**src/rtl/keccak_pad_pkg.sv**
```systemverilog
// Shared types and constants for the Keccak SHA-3 padding front-end.
// Latency: n/a (types only).
// Backpressure: n/a.
// state_t is the 5x5 lane state also consumed by the sponge core.
package keccak_pad_pkg;

  typedef logic [63:0] lane_t;

  // lane k = x + 5y lives at [x][y]
  typedef lane_t [0:4][0:4] state_t;

  typedef enum logic [1:0] {
    FILL   = 2'd0,
    SEND   = 2'd1,
    PADBLK = 2'd2
  } fsm_t;

  localparam logic [7:0] PAD_FINAL          = 8'h80;
  localparam int         DEFAULT_RATE_LANES = 17;
  localparam logic [7:0] DEFAULT_DOMAIN     = 8'h06;

endpackage

```
**src/rtl/keccak_pad_lane.sv**
```systemverilog
// Masks one input lane to its valid bytes and ORs in SHA-3 padding bytes.
// Latency: combinational.
// Backpressure: none (pure function of its inputs).
// Ports: word/nbytes = raw lane and valid low-byte count (>=8 means full lane);
//        insert_domain places DOMAIN at byte nbytes when nbytes<8;
//        insert_final ORs PAD_FINAL into byte 7; lane = result.
module keccak_pad_lane
  import keccak_pad_pkg::*;
#(
  parameter logic [7:0] DOMAIN = DEFAULT_DOMAIN
) (
  input  logic [63:0] word,
  input  logic [3:0]  nbytes,
  input  logic        insert_domain,
  input  logic        insert_final,
  output logic [63:0] lane
);

  always_comb begin
    lane = '0;
    for (int b = 0; b < 8; b++) begin
      if (b < int'(nbytes)) begin
        lane[8*b +: 8] = word[8*b +: 8];
      end else if (insert_domain && (b == int'(nbytes))) begin
        lane[8*b +: 8] = DOMAIN;
      end
    end
    // OR rather than overwrite so a domain byte at position 7 becomes 0x86
    if (insert_final) begin
      lane[63:56] = lane[63:56] | PAD_FINAL;
    end
  end

endmodule

```
**src/rtl/keccak_pad.sv**
```systemverilog
// SHA-3 padder: packs 64-bit LE message words into rate blocks, pads, emits 5x5 state.
// Latency: block valid the cycle after the accepting edge of its completing word.
// Backpressure: holds blk_data/blk_last until blk_ready; in_ready low outside FILL.
// Ports: clk, rst (sync, active-high); in_data/in_bytes/in_last/in_valid/in_ready
//        message word stream; blk_data/blk_valid/blk_last/blk_ready block stream.
// Optional: define KECCAK_PAD_ERR_EN to add sticky output err and drop illegal words.
module keccak_pad
  import keccak_pad_pkg::*;
#(
  parameter int         WIDTH      = 64,
  parameter int         RATE_LANES = DEFAULT_RATE_LANES,
  parameter logic [7:0] DOMAIN     = DEFAULT_DOMAIN
) (
  input  logic                         clk,
  input  logic                         rst,
  input  logic [WIDTH-1:0]             in_data,
  input  logic [3:0]                   in_bytes,
  input  logic                         in_last,
  input  logic                         in_valid,
  output logic                         in_ready,
  output logic [0:4][0:4][WIDTH-1:0]   blk_data,
  output logic                         blk_valid,
  output logic                         blk_last,
  input  logic                         blk_ready
`ifdef KECCAK_PAD_ERR_EN
  ,
  output logic                         err
`endif
);

  localparam logic [4:0] LAST_LANE = 5'(RATE_LANES - 1);

  fsm_t       state;
  lane_t      lanes      [RATE_LANES];
  lane_t      fill_lanes [RATE_LANES];
  lane_t      pad_lanes  [RATE_LANES];
  logic [4:0] lane_cnt;
  logic       pad_pending;

  logic       accept;
  logic       drop;
  logic       word_full;
  logic       at_end;
  logic       pad_now;
  lane_t      lane_out;

  assign in_ready  = (state == FILL) && !rst;
  assign accept    = in_valid && in_ready;
  assign word_full = (in_bytes >= 4'd8);
  assign at_end    = (lane_cnt == LAST_LANE);

  // Padding fits in this block unless a full last word fills its final lane;
  // that case needs a separate pad-only block.
  assign pad_now   = in_last && !(word_full && at_end);

`ifdef KECCAK_PAD_ERR_EN
  assign drop = (in_bytes > 4'd8) || (!in_last && (in_bytes < 4'd8));
`else
  assign drop = 1'b0;
`endif

  keccak_pad_lane #(
    .DOMAIN (DOMAIN)
  ) u_lane (
    .word          (in_data),
    .nbytes        (in_bytes),
    .insert_domain (in_last),
    .insert_final  (pad_now && at_end),
    .lane          (lane_out)
  );

  // Buffer contents after accepting the current word.
  always_comb begin
    for (int i = 0; i < RATE_LANES; i++) begin
      fill_lanes[i] = lanes[i];
      if (i == int'(lane_cnt)) begin
        fill_lanes[i] = lane_out;
      end
      // A full last word pushes the domain byte into the following lane.
      if (in_last && word_full && (i == int'(lane_cnt) + 1)) begin
        fill_lanes[i][7:0] = fill_lanes[i][7:0] | DOMAIN;
      end
      // Final bit for a lane other than the one being written (the lane
      // module already handles the case where they coincide).
      if (pad_now && !at_end && (i == RATE_LANES - 1)) begin
        fill_lanes[i][63:56] = fill_lanes[i][63:56] | PAD_FINAL;
      end
    end
  end

  // Pad-only block: domain at lane 0 byte 0, final at last rate lane byte 7.
  always_comb begin
    for (int i = 0; i < RATE_LANES; i++) begin
      pad_lanes[i] = '0;
      if (i == 0) begin
        pad_lanes[i][7:0] = DOMAIN;
      end
      if (i == RATE_LANES - 1) begin
        pad_lanes[i][63:56] = pad_lanes[i][63:56] | PAD_FINAL;
      end
    end
  end

  always_ff @(posedge clk) begin
    if (rst) begin
      state       <= FILL;
      lane_cnt    <= '0;
      pad_pending <= 1'b0;
      blk_valid   <= 1'b0;
      blk_last    <= 1'b0;
      for (int i = 0; i < RATE_LANES; i++) begin
        lanes[i] <= '0;
      end
    end else begin
      case (state)
        FILL: begin
          if (accept && !drop) begin
            lanes <= fill_lanes;
            if (in_last || at_end) begin
              state       <= SEND;
              blk_valid   <= 1'b1;
              blk_last    <= pad_now;
              pad_pending <= in_last && !pad_now;
            end else begin
              lane_cnt <= lane_cnt + 5'd1;
            end
          end
        end
        SEND: begin
          if (blk_ready) begin
            for (int i = 0; i < RATE_LANES; i++) begin
              lanes[i] <= '0;
            end
            lane_cnt  <= '0;
            blk_valid <= 1'b0;
            blk_last  <= 1'b0;
            state     <= pad_pending ? PADBLK : FILL;
          end
        end
        PADBLK: begin
          lanes       <= pad_lanes;
          pad_pending <= 1'b0;
          blk_valid   <= 1'b1;
          blk_last    <= 1'b1;
          state       <= SEND;
        end
        default: begin
          state <= FILL;
        end
      endcase
    end
  end

`ifdef KECCAK_PAD_ERR_EN
  always_ff @(posedge clk) begin
    if (rst) begin
      err <= 1'b0;
    end else if (accept && drop) begin
      err <= 1'b1;
    end
  end
`endif

  // Lane k = x + 5y drives blk_data[x][y]; capacity lanes are tied to zero.
  for (genvar k = 0; k < 25; k++) begin : g_map
    if (k < RATE_LANES) begin : g_rate
      assign blk_data[k % 5][k / 5] = lanes[k];
    end else begin : g_cap
      assign blk_data[k % 5][k / 5] = '0;
    end
  end

endmodule

```
**config.mk**
```make
export PLATFORM = asap7
export DESIGN_NAME = keccak_pad
export DESIGN_NICKNAME = d
export VERILOG_FILES = /design/src/rtl/keccak_pad_pkg.sv /design/src/rtl/keccak_pad_lane.sv /design/src/rtl/keccak_pad.sv
export SDC_FILE = /design/constraint.sdc
export NUM_CORES = 2
export LEC_CHECK = 0
export BUFFER_PORTS_ARGS = -buffer_cell BUFx2_ASAP7_75t_R
export CELL_PAD_IN_SITES_DETAIL_PLACEMENT = 2
export CELL_PAD_IN_SITES_GLOBAL_PLACEMENT = 2
export CORE_AREA = 1 1 56.1 56.3
export CORNER = TC
export CTS_BUF_LIST = BUFx8_ASAP7_75t_R
export DETAILED_ROUTE_END_ITERATION = 16
export DIE_AREA = 0 0 57.1 57.3
export GPL_TIMING_DRIVEN = 1
export PLACE_DENSITY_LB_ADDON = 0.05
export SLEW_MARGIN = 5
export SYNTH_ARGS = -nofsm -noshare
export SYNTH_HDL_FRONTEND = slang
export SYNTH_SLANG_ARGS = --single-unit
```
**constraint.sdc**
```tcl
# times in ps, capacitances in fF
create_clock -name clk -period 300 [get_ports clk]
set_input_delay 15 -clock clk [delete_from_list [all_inputs] [get_ports clk]]
set_output_delay 15 -clock clk [all_outputs]
set_load 5 [all_outputs]
```
After elaboration in Yosys (flattened, before gate mapping). Cells that the tools add are included.

Flip-flop bits (word level): 1098. Bits in latches: 0. Bits in writable memories: 0. ROM bits: 0. Input port bits: 73. Output and inout bits: 1603. Logic and storage cells: 308. Memories: 0.

Add/sub/neg operators: 2. Multipliers: 0. Div/mod/pow operators: 0. Magnitude comparators: 9. Equal/unequal tests: 81. Shift-type cells: 0. Mux-type cells: 74. Bitwise operators: 0. Reduce and logical (&&, ||, !) cells: 85.

Operator list (number): 1088-bit one-hot mux with 3 select lines (1); 1088-bit 2-to-1 mux (2); 64-bit 2-to-1 mux (17); 5-bit by 32-bit == test with 1-bit output (first input constant) (8); 4-bit AND reduction (37); 4-bit by 32-bit == test with 1-bit output (first input constant) (4); 8-bit 2-to-1 mux (10); 3-bit 2-to-1 mux (25); 3-bit by 32-bit == test with 1-bit output (first input constant) (2); 3-bit by 1-bit != test with 1-bit output (second input constant) (18); 5-bit == test (first input constant) (9); 2-bit by 1-bit != test with 1-bit output (second input constant) (18); 1-bit logical AND (33); 2-bit by 32-bit == test with 1-bit output (first input constant) (1); 32-bit logical NOT (1); 4-bit by 5-bit == test with 1-bit output (first input constant) (4); 4-bit == test (first input constant) (4); 3-bit by 4-bit less-than comparator with 1-bit output (first input constant) (4); 5-bit 2-to-1 mux (3); 3-bit by 5-bit == test with 1-bit output (first input constant) (2); 5-bit one-hot mux with 2 select lines (1); 3-bit AND reduction (3); 3-bit by 4-bit == test with 1-bit output (first input constant) (2); 1-bit by 4-bit less-than comparator with 1-bit output (first input constant) (2); 23 further kinds (40).

Logic depth before layout (Yosys ltp).
Depth after elaboration: 10. Gate-level depth with buffers: 10. Mapped depth without buffers: 5.

Hierarchy. Synthesis repeated with hierarchy kept, for this count alone.

Cell total of the unflattened synthesis: 5766. Area total of the unflattened synthesis: 724.990 µm².

By module, submodules not included: keccak_pad (times used 1, cells each 5667, area an instance 715.382 µm², sequential area each 320.177 µm²); keccak_pad_lane (times used 1, cells each 99, area an instance 9.608 µm², sequential area each 0.000 µm²).

Worst setup path before layout. Ideal clock, no wire load.

Path kind: flip-flop to flip-flop. From: reg state[0]. To: reg lanes (netlist bit blk_data[1489]). Library setup time: 21.5 ps. Data arrival time: 302.4 ps. Data required time: 278.5 ps. Path slack: -23.9 ps. Cell stages (with the launch flop): 11. Buffers on the path: 5. Clock period less this slack: 323.9 ps. Cell sequence: DFFHQNx1 BUFx6f AND2x4 OA21x2 BUFx12f BUFx12f AOI211x1 BUFx6f BUFx4f OR3x1 OAI21x1.

Cells in the longest elaborated chain, start to end: 5. Elaborated cells between the ends (all ways): 11. Classes of those cells: eq/ne: 5; mux: 1; reduce/logical: 5.

Ends and longest elaborated chain: start: declaration (RTL line keccak_pad.sv:33) `fsm_t state;`; start signal: assignment (RTL line keccak_pad.sv:137) `state <= pad_pending ? PADBLK : FILL;`; 2-bit logical NOT (RTL line keccak_pad.sv:47, keccak_pad.sv:115); 1-bit logical AND (RTL line keccak_pad.sv:47) `assign in_ready = (state == FILL) && !rst;`; 1-bit logical AND (RTL line keccak_pad.sv:48) `assign accept = in_valid && in_ready;`; 2-bit != test (no line); 4-bit AND reduction (no line); end signal: assignment (RTL line keccak_pad.sv:118) `lanes <= fill_lanes;`; end signal: assignment (RTL line keccak_pad.sv:141) `lanes <= pad_lanes;`; end: declaration (RTL line keccak_pad.sv:34) `lane_t lanes [RATE_LANES];`.

Several ways; a longest one is shown, not always the timed one. A chain may end at the register's enable or synchronous reset.

Worst setup path after layout.
From: reg state[1]. To: reg lanes (netlist bit blk_data[937]).

The elaborated chain is that of the path after synthesis.

==> metrics.txt <==
# TYPE chip_impl_metric gauge
chip_impl_info{name="outcome",value="finished, violations left"} 1
chip_impl_info{name="failed_checks",value="setup timing"} 1
chip_impl_info{name="ys_top_cells_by_area",value="DFFHQNx1_ASAP7_75t_R, OA211x2_ASAP7_75t_R, BUFx2_ASAP7_75t_R"} 1
chip_impl_info{name="reg2reg_to",value="blk_data[937]$_SDFFE_PP0P_"} 1
chip_impl_metric{name="synth_seq_cells",unit=""} 1098
chip_impl_metric{name="synth_warnings",unit=""} 1
chip_impl_metric{name="ios",unit=""} 1676
chip_impl_metric{name="die_w",unit="um"} 57.10
chip_impl_metric{name="worst_ep_required_time",unit="ps"} 411
chip_impl_metric{name="yosys.area_share.adder",unit="%"} 0.01837
chip_impl_metric{name="count_of_standard_cell_rows",unit=""} 204
chip_impl_info{name="cpMostUsedCell",value="BUFx6f_ASAP7_75t_R"} 1
chip_impl_metric{name="synth-compound-area-share",unit="%"} 22.22
chip_impl_metric{name="place_hpwl",unit="um"} 27480
chip_impl_info{name="hold_path.startpoint",value="rst"} 1
chip_impl_metric{name="cts.sinks",unit=""} 1098
chip_impl_metric{name="critPathMaxStageDelay",unit="ps"} 59
chip_impl_metric{name="filler_cell_count",unit=""} 17030
chip_impl_info{name="timing.critical_path.from_type",value="flop"} 1
chip_impl_metric{name="h_tree_level_count",unit=""} 4
chip_impl_metric{name="io_buffers",unit=""} 1163
chip_impl_metric{name="grt.overflow.total",unit=""} 0
chip_impl_metric{name="cap_violations",unit=""} 0
chip_impl_info{name="hold_end",value="blk_data[899]$_SDFFE_PP0P_"} 1
chip_impl_metric{name="synthSimpleGateAreaFrac",unit="%"} 15.48
chip_impl_metric{name="wl_per_cell",unit="um"} 4.305
chip_impl_metric{name="route.detailed.vias_per_inst",unit=""} 7.223
chip_impl_info{name="clock_tree.root_cell",value="BUFx8_ASAP7_75t_R"} 1
chip_impl_info{name="rsz0062_at_grt",value="true"} 1
chip_impl_info{name="regToRegStartpoint",value="state[1]$_SDFFE_PP0P_"} 1
chip_impl_metric{name="p_leak",unit="nW"} 1045
chip_impl_metric{name="report.final.slew_viol_count",unit=""} 0
chip_impl_metric{name="wl_m2",unit="um"} 14370
chip_impl_metric{name="nets",unit=""} 7675
chip_impl_metric{name="dp_cells",unit=""} 7573
chip_impl_metric{name="final_cell_count_no_fill",unit=""} 8332
chip_impl_metric{name="post_synth_num_cell_types",unit=""} 43
chip_impl_metric{name="timing.critical_path.buf_inv",unit=""} 8
chip_impl_metric{name="die_area",unit="um^2"} 3272
chip_impl_metric{name="synth.yosys.seq_area_share",unit="%"} 44.82
chip_impl_metric{name="holdPathStages",unit=""} 6
chip_impl_metric{name="routed_vias",unit=""} 60180
chip_impl_metric{name="grt_pass1_vias",unit=""} 53630
chip_impl_metric{name="routed-wl-m4",unit="um"} 3602
chip_impl_metric{name="timing.fmax",unit="MHz"} 2840
chip_impl_metric{name="fin_skew",unit="ps"} 6.372
chip_impl_metric{name="final_hold_viol_count",unit=""} 0
chip_impl_metric{name="area.growth.synth_to_final",unit="%"} 30.96
chip_impl_metric{name="max-slew-margin-rel",unit="%"} 13.69
chip_impl_info{name="worstHoldPathType",value="in -> reg"} 1
chip_impl_metric{name="initial_core_util",unit="%"} 23.57
chip_impl_info{name="slowest_stage",value="DFFHQNx1_ASAP7_75t_R"} 1
chip_impl_metric{name="postLayoutCoreUtil",unit="%"} 30.87
chip_impl_info{name="main_combinational_cell_family_by_area_after_synthesis",value="compound AO/OA/AOI/OAI gates"} 1
chip_impl_info{name="synth_commonest_cells",value="INVx1_ASAP7_75t_R, DFFHQNx1_ASAP7_75t_R, BUFx2_ASAP7_75t_R, OA211x2_ASAP7_75t_R, NAND2x1_ASAP7_75t_R"} 1
chip_impl_metric{name="drt_pass1_iterations",unit=""} 5
chip_impl_metric{name="avg_cell_area_syn",unit="um^2"} 0.1255
chip_impl_metric{name="routed-wl-m3",unit="um"} 16230
chip_impl_metric{name="detail_route.iter0.violations",unit=""} 1015
chip_impl_metric{name="share_of_the_synthesized_netlist_area_taken_by_xor_and_xnor_gates",unit="%"} 0.04694
chip_impl_metric{name="yosys.area.top_type_share",unit="%"} 44.82
chip_impl_metric{name="place.gp.congestion",unit=""} 0.5864
chip_impl_metric{name="totalWireLength",unit="um"} 35870
chip_impl_metric{name="grt_max_degree",unit=""} 145
chip_impl_info{name="critical_path.cell_chain",value="BUFx3, BUFx6f, INVx3, OA21x2, BUFx6f, BUFx6f, NOR3x2, BUFx12f, BUFx6f, BUFx12f, NAND2x1, OA211x2"} 1
chip_impl_metric{name="worst_slack",unit="ps"} -52.10
chip_impl_metric{name="cts_max_path_buffers",unit=""} 4
chip_impl_info{name="cts_tree",value="done"} 1
chip_impl_metric{name="postSynthCellCount",unit=""} 5694
chip_impl_metric{name="mappedNetlistArea",unit="um^2"} 714.4
chip_impl_metric{name="post-route-drc-count",unit=""} 0
chip_impl_metric{name="antenna_violating_nets_left",unit=""} 0
chip_impl_info{name="netlist.top_cell.by_area",value="DFFHQNx1_ASAP7_75t_R"} 1
chip_impl_metric{name="core_region_area",unit="um^2"} 3031
chip_impl_metric{name="worstSkewPairLatency",unit="ps"} 123
chip_impl_metric{name="worst-path-max-fanout",unit=""} 7
chip_impl_metric{name="worst_ep_arrival_time",unit="ps"} 463
chip_impl_info{name="critical-path-top-delay-family",value="buffers and inverters"} 1
chip_impl_metric{name="min_period_over_period",unit="%"} 117.4
chip_impl_metric{name="async_reset_ff_share",unit="%"} 0
chip_impl_metric{name="ff2ff_path_depth",unit=""} 12
chip_impl_metric{name="largest_voltage_drop_on_the_vdd_net",unit="mV"} 3.470
chip_impl_metric{name="cts-buffers-inserted",unit=""} 158
chip_impl_metric{name="pwr_density_cell",unit="nW/um^2"} 11030
chip_impl_info{name="critPathKind",value="reg -> reg"} 1
chip_impl_metric{name="clock_pin_slew_worst_setup_and_hold_paths",unit="ps"} 15
chip_impl_info{name="crit_path_end_kind",value="flop"} 1
chip_impl_metric{name="r2r_slack",unit="ps"} -52
chip_impl_metric{name="grt_pass1_wl",unit="um"} 45920
chip_impl_metric{name="die-height",unit="um"} 57.30
chip_impl_metric{name="timing.final.setup_violations",unit=""} 1084
chip_impl_metric{name="antennaDiodeCount",unit=""} 0
chip_impl_metric{name="grt.total_usage",unit="%"} 12.46
chip_impl_metric{name="max_slew.worst_pin.slew",unit="ps"} 276.2
chip_impl_metric{name="final_layout_size_suffix_gt1_share",unit="%"} 46.50
chip_impl_info{name="synth_most_common_cell",value="INVx1_ASAP7_75t_R"} 1
chip_impl_metric{name="finalCriticalPeriod",unit="ps"} 352.1
chip_impl_info{name="postSynth.topFlopCell",value="DFFHQNx1_ASAP7_75t_R"} 1
## metrics by stage
stage | hold slack [ps] | TNS [ps] | instance area (um^2) | total power, W | setup WS [ps]
floorplan | 27.81 | -1347 | 740.3 | 0.005808 | -18.65
global placement | 52.40 | -33743 | 831.5 | 0.006244 | -58.94
detailed placement | 52.99 | -34182 | 831.5 | 0.006244 | -57.63
CTS | 0.01697 | -30085 | 921.5 | 0.01036 | -46.00
global route | 5.918 | -48089 | 935.5 | 0.01062 | -65.60
finish | 21.42 | -33274 | 935.5 | 0.01032 | -52.10
## tightest hold or removal path, stage by stage
cell	delay (ps)
BUFx2_ASAP7_75t_R	14
BUFx2_ASAP7_75t_R	18
BUFx8_ASAP7_75t_R	24
INVx4_ASAP7_75t_R	10
BUFx10_ASAP7_75t_R	28
OA211x2_ASAP7_75t_R	43
## layout make-up
type	instances	area (um^2)	area share, %
inverter	1112	48.78	5.215
tie	512	22.39	2.394
timing repair buffer	2222	211.3	22.58
multi-input combinational	2498	276.8	29.59
tap	614	17.90	1.914
clock inverter	81	4.010	0.4286
sequential	1098	320.2	34.23
clock buffer	195	34.12	3.647
## state kept, by name, indices dropped and copies added (netlist names)
name,flops
blk_data,1088
blk_last,1
blk_valid,1
lane_cnt,5
pad_pending,1
state,2
## cells by family (layout without fill, tap and decap cells)
family | Yosys count | after routing
AOI/OAI and AO/OA | 1279 | 1279
xor gates and xnor gates | 2 | 2
adders and majority gates | 1 | 1
buffers and inverters | 2098 | 3610
DFF | 1098 | 1098
other | 1 | 512
and+or+nand+nor | 1215 | 1216
## repair_timing
item,CTS,global route
cloned,45,23
setup buffers,70,55
hold endpoints to repair,1036,0
pin swaps,98,64
endpoints found under the setup margin,1086,1088
hold buffers,299,0
gates resized for setup,335,118
## worst max-delay path by stage
stage | from | endpoint | slack (ps) | cells past startpoint
after floorplan | state[0]$_SDFFE_PP0P_ | blk_data[1489]$_SDFFE_PP0P_ | -19 | 10
after global placement | state[0]$_SDFFE_PP0P_ | blk_data[506]$_SDFFE_PP0P_ | -59 | 7
after detailed placement | state[0]$_SDFFE_PP0P_ | blk_data[506]$_SDFFE_PP0P_ | -58 | 7
after CTS | state[0]$_SDFFE_PP0P_ | blk_data[1141]$_SDFFE_PP0P_ | -46 | 11
after global routing | state[0]$_SDFFE_PP0P_ | blk_data[937]$_SDFFE_PP0P_ | -66 | 12
final | state[1]$_SDFFE_PP0P_ | blk_data[937]$_SDFFE_PP0P_ | -52 | 12
## layout by cell type (no fill, tap or decap), drive strengths merged
| cell | n |
|---|---|
| MAJ | 1 |
| AOI211 | 181 |
| XNOR2 | 1 |
| DFFHQN | 1098 |
| AO33 | 6 |
| OAI21 | 29 |
| NAND3 | 1 |
| NAND2 | 737 |
| OA31 | 4 |
| OA211 | 789 |
| AND2 | 57 |
| OR4 | 8 |
| TIELO | 512 |
| AND4 | 17 |
| AO221 | 3 |
| AND3 | 228 |
| AO31 | 4 |
| OR3 | 30 |
| AO21 | 103 |
| BUF | 2417 |
| AO22 | 28 |
| AOI221 | 12 |
| AOI21 | 16 |
| AO32 | 26 |
| XOR2 | 1 |
| INV | 1193 |
| NOR3 | 6 |
| AO211 | 4 |
| NOR2 | 61 |
| OR2 | 62 |
| OA21 | 73 |
| OA22 | 1 |
| OR5 | 5 |
| AND5 | 4 |
## power by group
part           switching (W)  leakage [nW]  internal, W
Combinational        0.00114           754     0.000578
Sequential         0.0000363           241      0.00453
Clock                0.00179          49.4      0.00224
Total                0.00297          1040      0.00735
## metal layers
metal / track usage (%) / vias up
M1: - / 21130
M2: 27.24 / 34260
M3: 24.29 / 3574
M4: 6.289 / 1212
M5: 3.226 / 2
M6: 0 / 0
M7: 0 / -
Power figures use the tool's default switching activity.
